## config.mk

```make
export PLATFORM = asap7
export DESIGN_NAME = pipe_stall_ctrl
export DESIGN_NICKNAME = d
export VERILOG_FILES = /design/src/rtl/pipe_stall_ctrl.sv
export SDC_FILE = /design/constraint.sdc
export NUM_CORES = 1
export LEC_CHECK = 0
export BUFFER_PORTS_ARGS = -buffer_cell BUFx4_ASAP7_75t_R
export CAP_MARGIN = 40
export CORE_AREA = 1.2 1.2 10.1 10.3
export CORNER = BC
export CTS_BUF_LIST = BUFx8_ASAP7_75t_R
export DETAILED_ROUTE_END_ITERATION = 10
export DIE_AREA = 0 0 11.3 11.5
export REMOVE_ABC_BUFFERS = 1
export SETUP_SLACK_MARGIN = 30.0
export SLEW_MARGIN = 0
export SYNTH_ARGS = -nofsm -noshare
export SYNTH_HDL_FRONTEND = slang
export SYNTH_SLANG_ARGS = --single-unit
```

## constraint.sdc

```tcl
# times in ps, capacitances in fF
create_clock -name Clk -period 268 [get_ports Clk]
set_input_delay 26.8 -clock Clk [delete_from_list [all_inputs] [get_ports Clk]]
set_output_delay 26.8 -clock Clk [all_outputs]
set_load 1 [all_outputs]
```

## src/rtl/pipe_stall_ctrl.sv

```systemverilog
// Pipeline stall/flush controller: turns load-use, taken-branch and multi-cycle
// MDU requests into per-stage write-enable, flush and bubble controls, plus stall/flush statistics.
module pipe_stall_ctrl #(
    parameter int MDU_LATENCY = 4,
    parameter int CNT_W       = 16
) (
    input  logic             Clk,
    input  logic             Rst_n,
    input  logic             LoadUse_Hazard,
    input  logic             Branch_Taken,
    input  logic             MDU_Start,
    input  logic             Cnt_Clr,
    output logic             PCWrite,
    output logic             IFID_Write,
    output logic             IFID_Flush,
    output logic             IDEX_Write,
    output logic             IDEX_Bubble,
    output logic             EXMEM_Bubble,
    output logic             MDU_Busy,
    output logic [CNT_W-1:0] Stall_Count,
    output logic [CNT_W-1:0] Flush_Count
);

    localparam int DCNT_W = $clog2(MDU_LATENCY);
    // The start cycle itself is the first frozen cycle, so the stall state covers LATENCY-1.
    localparam logic [DCNT_W-1:0] DCNT_LOAD = DCNT_W'(MDU_LATENCY - 2);

    typedef enum logic {
        RUN       = 1'b0,
        MDU_STALL = 1'b1
    } state_t;

    state_t            state_reg;
    logic [DCNT_W-1:0] dcnt_reg;

    always_ff @(posedge Clk or negedge Rst_n) begin
        if (!Rst_n) begin
            state_reg <= RUN;
            dcnt_reg  <= '0;
        end else begin
            case (state_reg)
                RUN: begin
                    if (MDU_Start) begin
                        state_reg <= MDU_STALL;
                        dcnt_reg  <= DCNT_LOAD;
                    end
                end
                MDU_STALL: begin
                    if (dcnt_reg == '0) begin
                        state_reg <= RUN;
                    end else begin
                        dcnt_reg <= dcnt_reg - DCNT_W'(1);
                    end
                end
                default: begin
                    state_reg <= RUN;
                    dcnt_reg  <= '0;
                end
            endcase
        end
    end

    // RUN responds in the same cycle; the reset term keeps every enable low while held.
    always_comb begin
        PCWrite      = 1'b0;
        IFID_Write   = 1'b0;
        IFID_Flush   = 1'b0;
        IDEX_Write   = 1'b0;
        IDEX_Bubble  = 1'b0;
        EXMEM_Bubble = 1'b0;
        MDU_Busy     = 1'b0;
        if (Rst_n) begin
            case (state_reg)
                RUN: begin
                    if (MDU_Start) begin
                        PCWrite = 1'b0;
                    end else if (LoadUse_Hazard) begin
                        IDEX_Write  = 1'b1;
                        IDEX_Bubble = 1'b1;
                    end else if (Branch_Taken) begin
                        PCWrite    = 1'b1;
                        IFID_Write = 1'b1;
                        IFID_Flush = 1'b1;
                        IDEX_Write = 1'b1;
                    end else begin
                        PCWrite    = 1'b1;
                        IFID_Write = 1'b1;
                        IDEX_Write = 1'b1;
                    end
                end
                MDU_STALL: begin
                    EXMEM_Bubble = 1'b1;
                    MDU_Busy     = 1'b1;
                end
                default: begin
                    PCWrite = 1'b0;
                end
            endcase
        end
    end

    // Index 0 counts frozen-PC cycles, index 1 counts IF/ID flush cycles.
    logic [1:0]       cnt_inc;
    logic [CNT_W-1:0] cnt_val [2];

    assign cnt_inc = {IFID_Flush, ~PCWrite};

    generate
        for (genvar gi = 0; gi < 2; gi++) begin : g_cnt
            logic [CNT_W-1:0] cnt_reg;

            always_ff @(posedge Clk or negedge Rst_n) begin
                if (!Rst_n) begin
                    cnt_reg <= '0;
                end else if (Cnt_Clr) begin
                    cnt_reg <= '0;
                end else if (cnt_inc[gi] && (cnt_reg != {CNT_W{1'b1}})) begin
                    cnt_reg <= cnt_reg + CNT_W'(1);
                end
            end

            assign cnt_val[gi] = cnt_reg;
        end
    endgenerate

    assign Stall_Count = cnt_val[0];
    assign Flush_Count = cnt_val[1];

endmodule

```

## Word level (Yosys, flattened, before mapping)

Index checks and enable logic that the tools add are counted.

- Bitwise gates (word level): 2
- Add/sub/neg operators: 3
- Equal/unequal tests: 4
- Mux-type cells: 28
- Reductions and logical operators: 6

Operator list:

| kind | number |
|---|---|
| 2-to-1 mux 16 bit | 4 |
| adder 16 x 1 -> 16 bit, second input constant | 2 |
| != test 16 bit, second input constant | 2 |
| 2-to-1 mux 1 bit | 20 |
| 2-to-1 mux 2 bit | 2 |
| != test 2 bit, second input constant | 2 |
| one-hot mux 2 bit (2 select lines) | 1 |
| nonzero test 2 bit | 2 |
| logical AND 1 bit | 2 |
| logical NOT 2 bit | 1 |
| NOT 1 bit | 2 |
| one-hot mux 1 bit (2 select lines) | 1 |
| AND reduction 2 bit | 1 |
| subtractor 2 x 1 -> 2 bit, second input constant | 1 |

- Word-level logic and storage cells: 47
- Flip-flop bits (word level): 35
- Output and inout bits: 39
- Input bits: 6

## Logic depth before layout (Yosys ltp)

Gate-level depths: netlist of run 1.

- Word-level depth: 8
- Depth in mapped cells: 7
- Mapped depth without buffers: 6

## Worst setup path before layout of run 1

No wires, ideal clock.

- Kind: register to register
- From: reg g_cnt[1].cnt_reg[3], in the netlist Flush_Count[3]
- To: reg g_cnt[1].cnt_reg[15], in the netlist Flush_Count[15]
- Stages on the path, launching flop included: 7
- Period minus slack after synthesis: 214.9 ps
- Slack: 53.1 ps
- Library setup time: 15.3 ps
- Arrival: 199.6 ps
- Buffers on the path: 1
- Required time: 252.7 ps
- Cells stage by stage: DFFASRHQNx1 OR5x1 OR2x2 BUFx6f OR4x1 OR5x1 OAI21x1

- Longest elaborated chain between the ends: 3
- Elaborated cells between the ends (all ways): 6
- Classes of those cells: 1 x add/sub; 1 x eq/ne; 2 x mux; 2 x reduce/logical

Ends and longest elaborated chain:

| what | RTL line | source |
|---|---|---|
| from (decl) | 110 | `logic [CNT_W-1:0] cnt_reg;` |
| from (signal assigned) | 118 | `cnt_reg <= cnt_reg + CNT_W'(1);` |
| adder 16 x 1 -> 16 bit / != test 16 bit (equally long branches) | 118, 117 |  |
| 2-to-1 mux 16 bit / logical AND 1 bit (equally long branches) | 117 | `end else if (cnt_inc[gi] && (cnt_reg != {CNT_W{1'b1}})) begin` |
| 2-to-1 mux 16 bit / nonzero test 2 bit (equally long branches) | - |  |

Several ways; a longest one is shown, not always the timed one. The select of a mux whose other input is x is not followed.
A chain may end at the register's enable or synchronous reset.

## Final worst setup path of run 1

- From: reg g_cnt[1].cnt_reg[3], in the netlist Flush_Count[3]
- To: reg g_cnt[1].cnt_reg[10], in the netlist Flush_Count[10]

Same word-level chain as after synthesis.

==> flow_summary.toml, run 1 <==
[final_layout]
num_antenna_cells = 0
nNetsFinal = 297
layout-drive-gt1-share = 0.332
area.growth.synth_to_final_pct = 29.4
fillers = 399

[critical_path]
critical_path.reg2reg.endpoint = "Flush_Count[10]"
cp.required_ps = 291
criticalPathCategory = "reg -> reg"
critPathCaptureType = "flop"
r2r_cells = 5
crit_start = "Flush_Count[3]"
reg2reg_slack_ps = 44
crit-reg2reg-launch = "Flush_Count[3]"
worstPathArrival_ps = 247
crit_path_start_kind = "flop"
cp_max_fo = 10

[hold_path]
hold_class = "in -> reg"
min_from = "Cnt_Clr"
hold_depth = 2
min_to = "Flush_Count[7]"

[cts]
clk_latency_ps = 36
cts-root-buf = "BUFx8"
numCtsBuffers = 5
cts_setup_buffers = 0
clockBufferDepth = 2
path_clk_slew_ps = 12
h-tree-depth = 2
cts_sinks = 35
holdBufCountCts = 0
post_cts_resized = 0
cts_tree = "done"

[yosys]
synth-main-ff-cell = "DFFASRHQNx1"
ys_seq_area_frac = 0.454
postSynthRegisterBits = 35
synthAdderAreaFrac = 0
synth_comb_area_leader = "simple AND/OR/NAND/NOR gates"
synth_xor_area_frac = 0.0549
synth-simple-area-share = 0.272
synth_area_sq_um = 29.2
avgSynthCellArea_sq_um = 0.138
ys_warn_count = 1
synthCells = 212
synth_compound_area_frac = 0.128
synth.distinct_cells = 29
synthArstFlopShare = 1.00

[power]
power_per_cell_area_nw_per_um2 = 10800
ir_drop_mv = 2.34
clock_power_share = 0.463
intPower_uw = 288
p_leak_uw = 0.0192
seqPwrFrac = 0.347
pwr-share-comb = 0.191
swShare = 0.293
p_sw_uw = 119

[route]
postRouteAntennaNets = 0
vias_per_cell = 5.97
vias = 2137
drtIter0Drc = 61
wl_um = 581
drtPass1Iterations = 2
wire_per_inst_um = 1.62
drc = 0

[global_route]
grt_pass1_vias = 1969
grt_max_degree = 38
grt_usage = 0.0564
grt_overflow_total = 0
grt_pass1_wl_um = 946

[sta]
hold_viol = 0
fin_worst_skew_ps = 1.66
grt_setup_unrepaired = "no"
maxSlewViolCount = 0
max_freq_ghz = 4.46
period_share = 0.837
max_slew_margin = 0.623
worst_slack_ps = 43.6
fin_crit_ps = 224
worstMarginPinSlew_ps = 121
fin_setup_tns_ps = 0
setup_violations = 0

[die]
pin_count = 45
core-area_sq_um = 78.9
rows = 33
initial_core_util = 0.370
die_w_um = 11.3
die_h_um = 11.5
dieArea_sq_um = 130

[run]
cap_viol_max_count = 0

[placed_design]
io_buffers = 44
preCtsSetupSlack_ps = 45.4
dp_hpwl_um = 437
place.gp.congestion = 0.554

[status]
status = "finished, final reports clean"
## cell type report
cell class | count | area (sq um) | area share
Multi-Input combinational cell | 126 | 13.3 | 0.352
Tap cell | 66 | 1.92 | 0.0509
Clock buffer | 7 | 1.22 | 0.0324
Clock inverter | 1 | 0.0437 | 0.00116
Timing Repair Buffer | 45 | 4.58 | 0.121
Inverter | 43 | 1.95 | 0.0517
Sequential cell | 35 | 13.3 | 0.351
Tie cell | 35 | 1.53 | 0.0405
## metrics by stage
step | std cells | power (uW) | utilization | hold slack (ps) | area [sq um]
2_1_floorplan | 239 | 193 | - | 9.90 | 30.0
3_5_place_dp | 350 | 222 | 0.463 | 41.5 | 36.6
5_1_grt | 358 | 422 | 0.479 | 9.42 | 37.8
6_report | 358 | 408 | 0.479 | 10.1 | 37.8
3_3_place_gp | 350 | 222 | 0.463 | 41.5 | 36.6
4_1_cts | 358 | 411 | 0.479 | 9.48 | 37.8
## worst max-delay path: stages, from the launching register on
cell         delay (ps)
DFFASRHQNx1          56
OR5x1                41
OR2x2                29
OAI21x1              33
OR5x1                30
AND3x2               21
## how the worst max path moves through the flow
stage                           end  slack [ps]  cells after the start
global route        Flush_Count[10]          37                      5
floorplan           Flush_Count[10]          57                      5
detailed placement  Flush_Count[10]          45                      5
CTS                 Flush_Count[10]          44                      5
global placement    Flush_Count[10]          47                      5
finish              Flush_Count[10]          44                      5
## routing by layer
metal / GRT usage / wire (um)
M7: 0 / 0
M6: 0 / 0
M5: 0.0160 / 19
M4: 0.0211 / 49
M3: 0.109 / 273
M2: 0.130 / 239
## cells in the final DEF (no fill, tap or decap), drive strengths merged, types with 5 or more instances in the layout
cell	n
XNOR2	10
AND2	15
OR4	8
OR5	9
AO21	9
OR3	16
TIEHI	35
OAI21	7
OR2	8
AOI21	5
OA211	6
DFFASRHQN	35
NOR2	8
INV	44
BUF	52
AND3	11
## synthesized netlist by cell type, types with 4 or more instances
cell type	count	share of area
BUFx2	4	0.010
AND3x1	10	0.030
DFFASRHQNx1	35	0.45
OR4x1	7	0.024
OR3x1	15	0.045
AND2x2	15	0.045
AO21x1	9	0.027
AOI21x1	5	0.020
NOR2x1	8	0.024
OA211x2	6	0.024
INVx1	42	0.063
OAI21x1	7	0.028
OR5x1	9	0.036
OR2x2	8	0.024
XNOR2x2	10	0.055
## power groups by stage
| stage | clock network (uW) | logic [uW] | registers, uW |
|---|---|---|---|
| 6_report | 189 | 77.7 | 141 |
| 5_1_grt | 198 | 82.0 | 142 |
| 4_1_cts | 191 | 78.6 | 141 |
| 3_5_place_dp | 0 | 78.4 | 144 |
| 3_3_place_gp | 0 | 78.2 | 144 |
| 2_1_floorplan | 0 | 50.2 | 143 |
## kinds of logic (layout without fill, tap and decap cells)
family          Yosys count  in the layout
other cells               1             35
xor+xnor                 10             10
buf+inv                  50             96
simple gates             83             83
compound gates           33             33
flops                    35             35
(Power assumes the default switching activity.)
==> run 2: changes to the inputs <==
==> constraint.sdc (replaced) <==
# times in ps, capacitances in fF
create_clock -name Clk -period 205 [get_ports Clk]
set_input_delay 20.5 -clock Clk [delete_from_list [all_inputs] [get_ports Clk]]
set_output_delay 20.5 -clock Clk [all_outputs]
set_load 1 [all_outputs]
==> flow_summary.toml, run 2 (synthesized netlist as in run 1, its figures left out) <==
[sta]
hold_viol = 0
grt_setup_unrepaired = "yes"
maxSlewViolCount = 0
worstMarginPinSlew_ps = 88.3
max_slew_margin = 0.724
max_freq_ghz = 5.25
worst_slack_ps = 14.6
period_share = 0.929
setup_violations = 0
fin_worst_skew_ps = 1.90
fin_crit_ps = 190

[placed_design]
place.gp.congestion = 0.556
dp_hpwl_um = 474
preCtsSetupSlack_ps = 3.56
io_buffers = 44
placed_area_sq_um = 39.1
dpl.cell_count = 379

[run]
cap_viol_max_count = 0

[critical_path]
cp.required_ps = 227
reg2reg_slack_ps = 15
crit_chain = "INVx2 > OR5x2 > INVx6 > OA211x2 > XNOR2x2 > AND2x2"
cp_max_fo = 6
criticalPathCategory = "reg -> reg"
critical_path.reg2reg.endpoint = "Flush_Count[3]"
worstPathArrival_ps = 213
cpMaxStageDelayCell = "OR5x2"
crit-reg2reg-launch = "state_reg"
critPathCaptureType = "flop"
r2r_cells = 6
crit_path_start_kind = "flop"
cpPeakStageDelay_ps = 45

[power]
power_per_cell_area_nw_per_um2 = 12100
seqPwrFrac = 0.349
swShare = 0.314
p_sw_uw = 164
ir_drop_mv = 3.98
clock_power_share = 0.393
intPower_uw = 360
pwr-share-comb = 0.257
p_leak_uw = 0.0284

[route]
drc = 0
vias_per_cell = 5.74
postRouteAntennaNets = 0
drtIter0Drc = 56
wire_per_inst_um = 1.57
vias = 2364
wl_um = 647
drtPass1Iterations = 3

[status]
status = "finished, final reports clean"

[cts]
cts_tree = "done"
path_clk_slew_ps = 11
cts_sinks = 35
clk_latency_ps = 36
cts-root-buf = "BUFx8"
numCtsBuffers = 5
holdBufCountCts = 0
clockBufferDepth = 2
h-tree-depth = 2

[final_layout]
final_common_cell = "BUFx3"
nNetsFinal = 351
num_antenna_cells = 0
final_cells = 412
final_cell_mix = "48 x BUFx3, 42 x INVx1, 41 x BUFx4, 35 x DFFASRHQNx1, 35 x TIEHIx1"
design_area_sq_um = 43.5
area.growth.synth_to_final_pct = 48.7
layout-drive-gt1-share = 0.468

[hold_path]
min_from = "Cnt_Clr"
hold_depth = 2
min_to = "Flush_Count[2]"
hold_class = "in -> reg"

[die]
die_h_um = 11.5
rows = 33
initial_core_util = 0.370
die_w_um = 11.3
pin_count = 45
core-area_sq_um = 78.9
dieArea_sq_um = 130

[global_route]
grt_max_degree = 38
grt_overflow_total = 0
grt_usage = 0.0621
grt_pass1_vias = 2279
grt_pass1_wl_um = 1060
## run 2: changes by cell type in the layout (fill, tap and decap cells not counted), sizes merged
cell  change
BUF      +52
INV       +2
## run 2: final cells by class
type,count,area (sq um)
fillers,445,35.4
well taps,66,1.92
multi-input cells,126,13.9
flip-flops and latches,35,13.3
tie cells,35,1.53
clock buffers,5,0.875
clock inverters,3,0.146
inverters,43,1.98
repair buffers,99,9.84
## run 2: worst max-delay path by stage
stage | slack, ps | endpoint | start | depth (start not counted)
2_1_floorplan | -6 | Flush_Count[10] | Flush_Count[3] | 5
3_3_place_gp | 6 | Flush_Count[15] | Flush_Count[5] | 5
3_5_place_dp | 4 | Flush_Count[5] | state_reg | 7
4_1_cts | 14 | Flush_Count[3] | state_reg | 6
5_1_grt | 10 | Flush_Count[7] | state_reg | 7
6_report | 15 | Flush_Count[3] | state_reg | 6
## run 2: stage by stage
step	hold WS (ps)	power, uW	utilization	TNS (ps)
detailed placement	41.1	301	0.496	0
floorplan	3.60	253	-	-12.4
finish	3.08	524	0.551	0
CTS	2.43	522	0.538	0
global route	2.34	543	0.551	0
global placement	41.3	301	0.496	0
## run 2: worst max-delay path: cells and delay by family, from the launching register on
kind	cells	cell delay [ps]
AO/OA/AOI/OAI	1	27
buffers and inverters	2	19
flip-flops	1	45
AND/OR/NAND/NOR	2	60
XOR/XNOR	1	23
## run 2: per-layer routing
| metal | track usage | routed length (um) | up-vias |
|---|---|---|---|
| M1 | - | - | 935 |
| M2 | 0.139 | 259 | 1302 |
| M3 | 0.124 | 319 | 104 |
| M4 | 0.0239 | 51 | 23 |
| M5 | 0.0170 | 17 | 0 |
| M6 | 0 | 0 | 0 |
| M7 | 0 | 0 | - |
## run 2: power by group through the flow
stage,logic [uW],clock network (uW),registers [uW]
after floorplan,65.6,0,187
after global placement,114,0,186
after detailed placement,114,0,186
after CTS,130,209,183
after global routing,141,218,184
final,135,206,183
## run 2: what timing repair did
| action | CTS | global route |
|---|---|---|
| endpoints found under the setup margin | 32 | 35 |
| pin swaps | 41 | 20 |
| setup buffers | 20 | 5 |
| gates resized for setup | 15 | 10 |
==> run 3: changes to the inputs <==
--- a/config.mk
+++ b/config.mk
@@ -7,11 +7,13 @@
 export LEC_CHECK = 0
 export BUFFER_PORTS_ARGS = -buffer_cell BUFx4_ASAP7_75t_R
 export CAP_MARGIN = 40
-export CORE_AREA = 1.2 1.2 10.1 10.3
+export CORE_AREA = 1.2 1.2 11 7.4
 export CORNER = BC
 export CTS_BUF_LIST = BUFx8_ASAP7_75t_R
 export DETAILED_ROUTE_END_ITERATION = 10
-export DIE_AREA = 0 0 11.3 11.5
+export DIE_AREA = 0 0 12.2 8.6
+export GPL_TIMING_DRIVEN = 0
+export PLACE_DENSITY = 0.78
 export REMOVE_ABC_BUFFERS = 1
 export SETUP_SLACK_MARGIN = 30.0
 export SLEW_MARGIN = 0
==> flow_summary.toml, run 3 (synthesized netlist as in run 1, its figures left out) <==
[cts]
clockBufferDepth = 2
clk_latency_ps = 36
cts-root-buf = "BUFx8"
cts_sinks = 35
numCtsBuffers = 5
cts_tree = "done"
path_clk_slew_ps = 12
h-tree-depth = 2

[sta]
max_slew_margin = 0.617
worstMarginPinSlew_ps = 122
worst_slack_ps = 5.68
grt_setup_unrepaired = "yes"
maxSlewViolCount = 0
period_share = 0.972
setup_violations = 0
fin_setup_tns_ps = 0
fin_crit_ps = 199
fin_worst_skew_ps = 2.13
hold_viol = 0
max_freq_ghz = 5.02

[placed_design]
dp_hpwl_um = 435
preCtsSetupSlack_ps = -34.5
placed_area_sq_um = 35.8
io_buffers = 44
place.gp.congestion = 0.555
dpl.cell_count = 327

[die]
dieArea_sq_um = 105
pin_count = 45
core-area_sq_um = 57.7
rows = 22
initial_core_util = 0.506
die_w_um = 12.2
die_h_um = 8.60

[status]
status = "finished, final reports clean"

[critical_path]
cp.required_ps = 227
worstPathArrival_ps = 221
cp_max_fo = 5
critPathCaptureType = "flop"
crit_path_start_kind = "flop"
criticalPathCategory = "reg -> reg"
reg2reg_slack_ps = 6

[global_route]
grt_max_degree = 27
grt_overflow_total = 0
grt_usage = 0.0746
grt_pass1_wl_um = 1020
grt_pass1_vias = 2172

[power]
power_per_cell_area_nw_per_um2 = 14000
p_leak_uw = 0.0254
ir_drop_mv = 7.56

[route]
drtIter0Drc = 83
drtPass1Iterations = 4
wl_um = 645
vias = 2452
vias_per_cell = 6.56
routedLengthm2_um = 240
wl_m4_um = 81
drc = 0
wire_per_inst_um = 1.72
wl_m3_um = 292
postRouteAntennaNets = 0

[final_layout]
num_antenna_cells = 0
final_cells = 374
area.growth.synth_to_final_pct = 40.4
design_area_sq_um = 41.0
final_cell_mix = "40 x INVx1, 40 x BUFx4, 35 x DFFASRHQNx1, 35 x TIEHIx1, 33 x BUFx3"
layout-drive-gt1-share = 0.436
final_util = 0.711
nNetsFinal = 335

[run]
cap_viol_max_count = 0

[hold_path]
hold_class = "in -> reg"
-- run 3: area by class of cell --
type / instances / area (sq um)
Clock buffer: 7 / 1.22
Fill cell: 292 / 16.7
Inverter: 43 / 1.98
Sequential cell: 35 / 13.3
Timing Repair Buffer: 82 / 8.11
Multi-Input combinational cell: 127 / 13.6
Tap cell: 44 / 1.28
Clock inverter: 1 / 0.0875
Tie cell: 35 / 1.53
-- run 3: repair_timing --
item                       4_1_cts  5_1_grt
gates cloned                     0        1
hold endpoints to repair        26        0
pin swaps                       25       23
setup endpoints to repair       35       36
resized for setup               13        3
hold buffers                     2        0
setup buffers                   25       11
-- run 3: layer usage --
metal  share of wire  global-route usage  vias up
M1                 -                   -      905
M2              0.37               0.181     1302
M3              0.45               0.136      198
M4              0.13              0.0224       45
M5             0.045              0.0266        2
M6            0.0016                   0        0
M7                 0                   0        -
-- run 3: worst paths after layout --
check / depth (start not counted) / start / to
worst max-delay path: 6 / Flush_Count[5] / Flush_Count[14]
max in group asynchronous: 2 / Rst_n / Flush_Count[14]
worst max register to register: 6 / Flush_Count[5] / Flush_Count[14]
worst min register to register: 1 / Flush_Count[15] / Flush_Count[15]
worst min-delay path: 2 / Cnt_Clr / Stall_Count[11]
min in group asynchronous: 2 / Rst_n / Flush_Count[3]
-- run 3: per-stage QoR --
stage	hold slack [ps]	total power [uW]
2_1_floorplan	3.60	253
5_1_grt	2.28	589
3_5_place_dp	33.8	291
6_report	2.48	573
4_1_cts	1.84	565
3_3_place_gp	34.0	289
-- run 3: worst max-delay path: stages, from the launching register on --
cell	delay [ps]
DFFASRHQNx1	47
OR5x1	43
OR2x6	25
OR4x1	26
BUFx3	16
OAI21x1	8
AND3x1	18
-- run 3: report_power, final --
group | leakage, uW | total, uW | switching [uW] | internal (uW)
clock | 0.00113 | 253 | 96.7 | 157
combinational | 0.0207 | 135 | 61.1 | 74.2
sequential | 0.00354 | 184 | 12.4 | 172
total | 0.0254 | 573 | 170 | 403
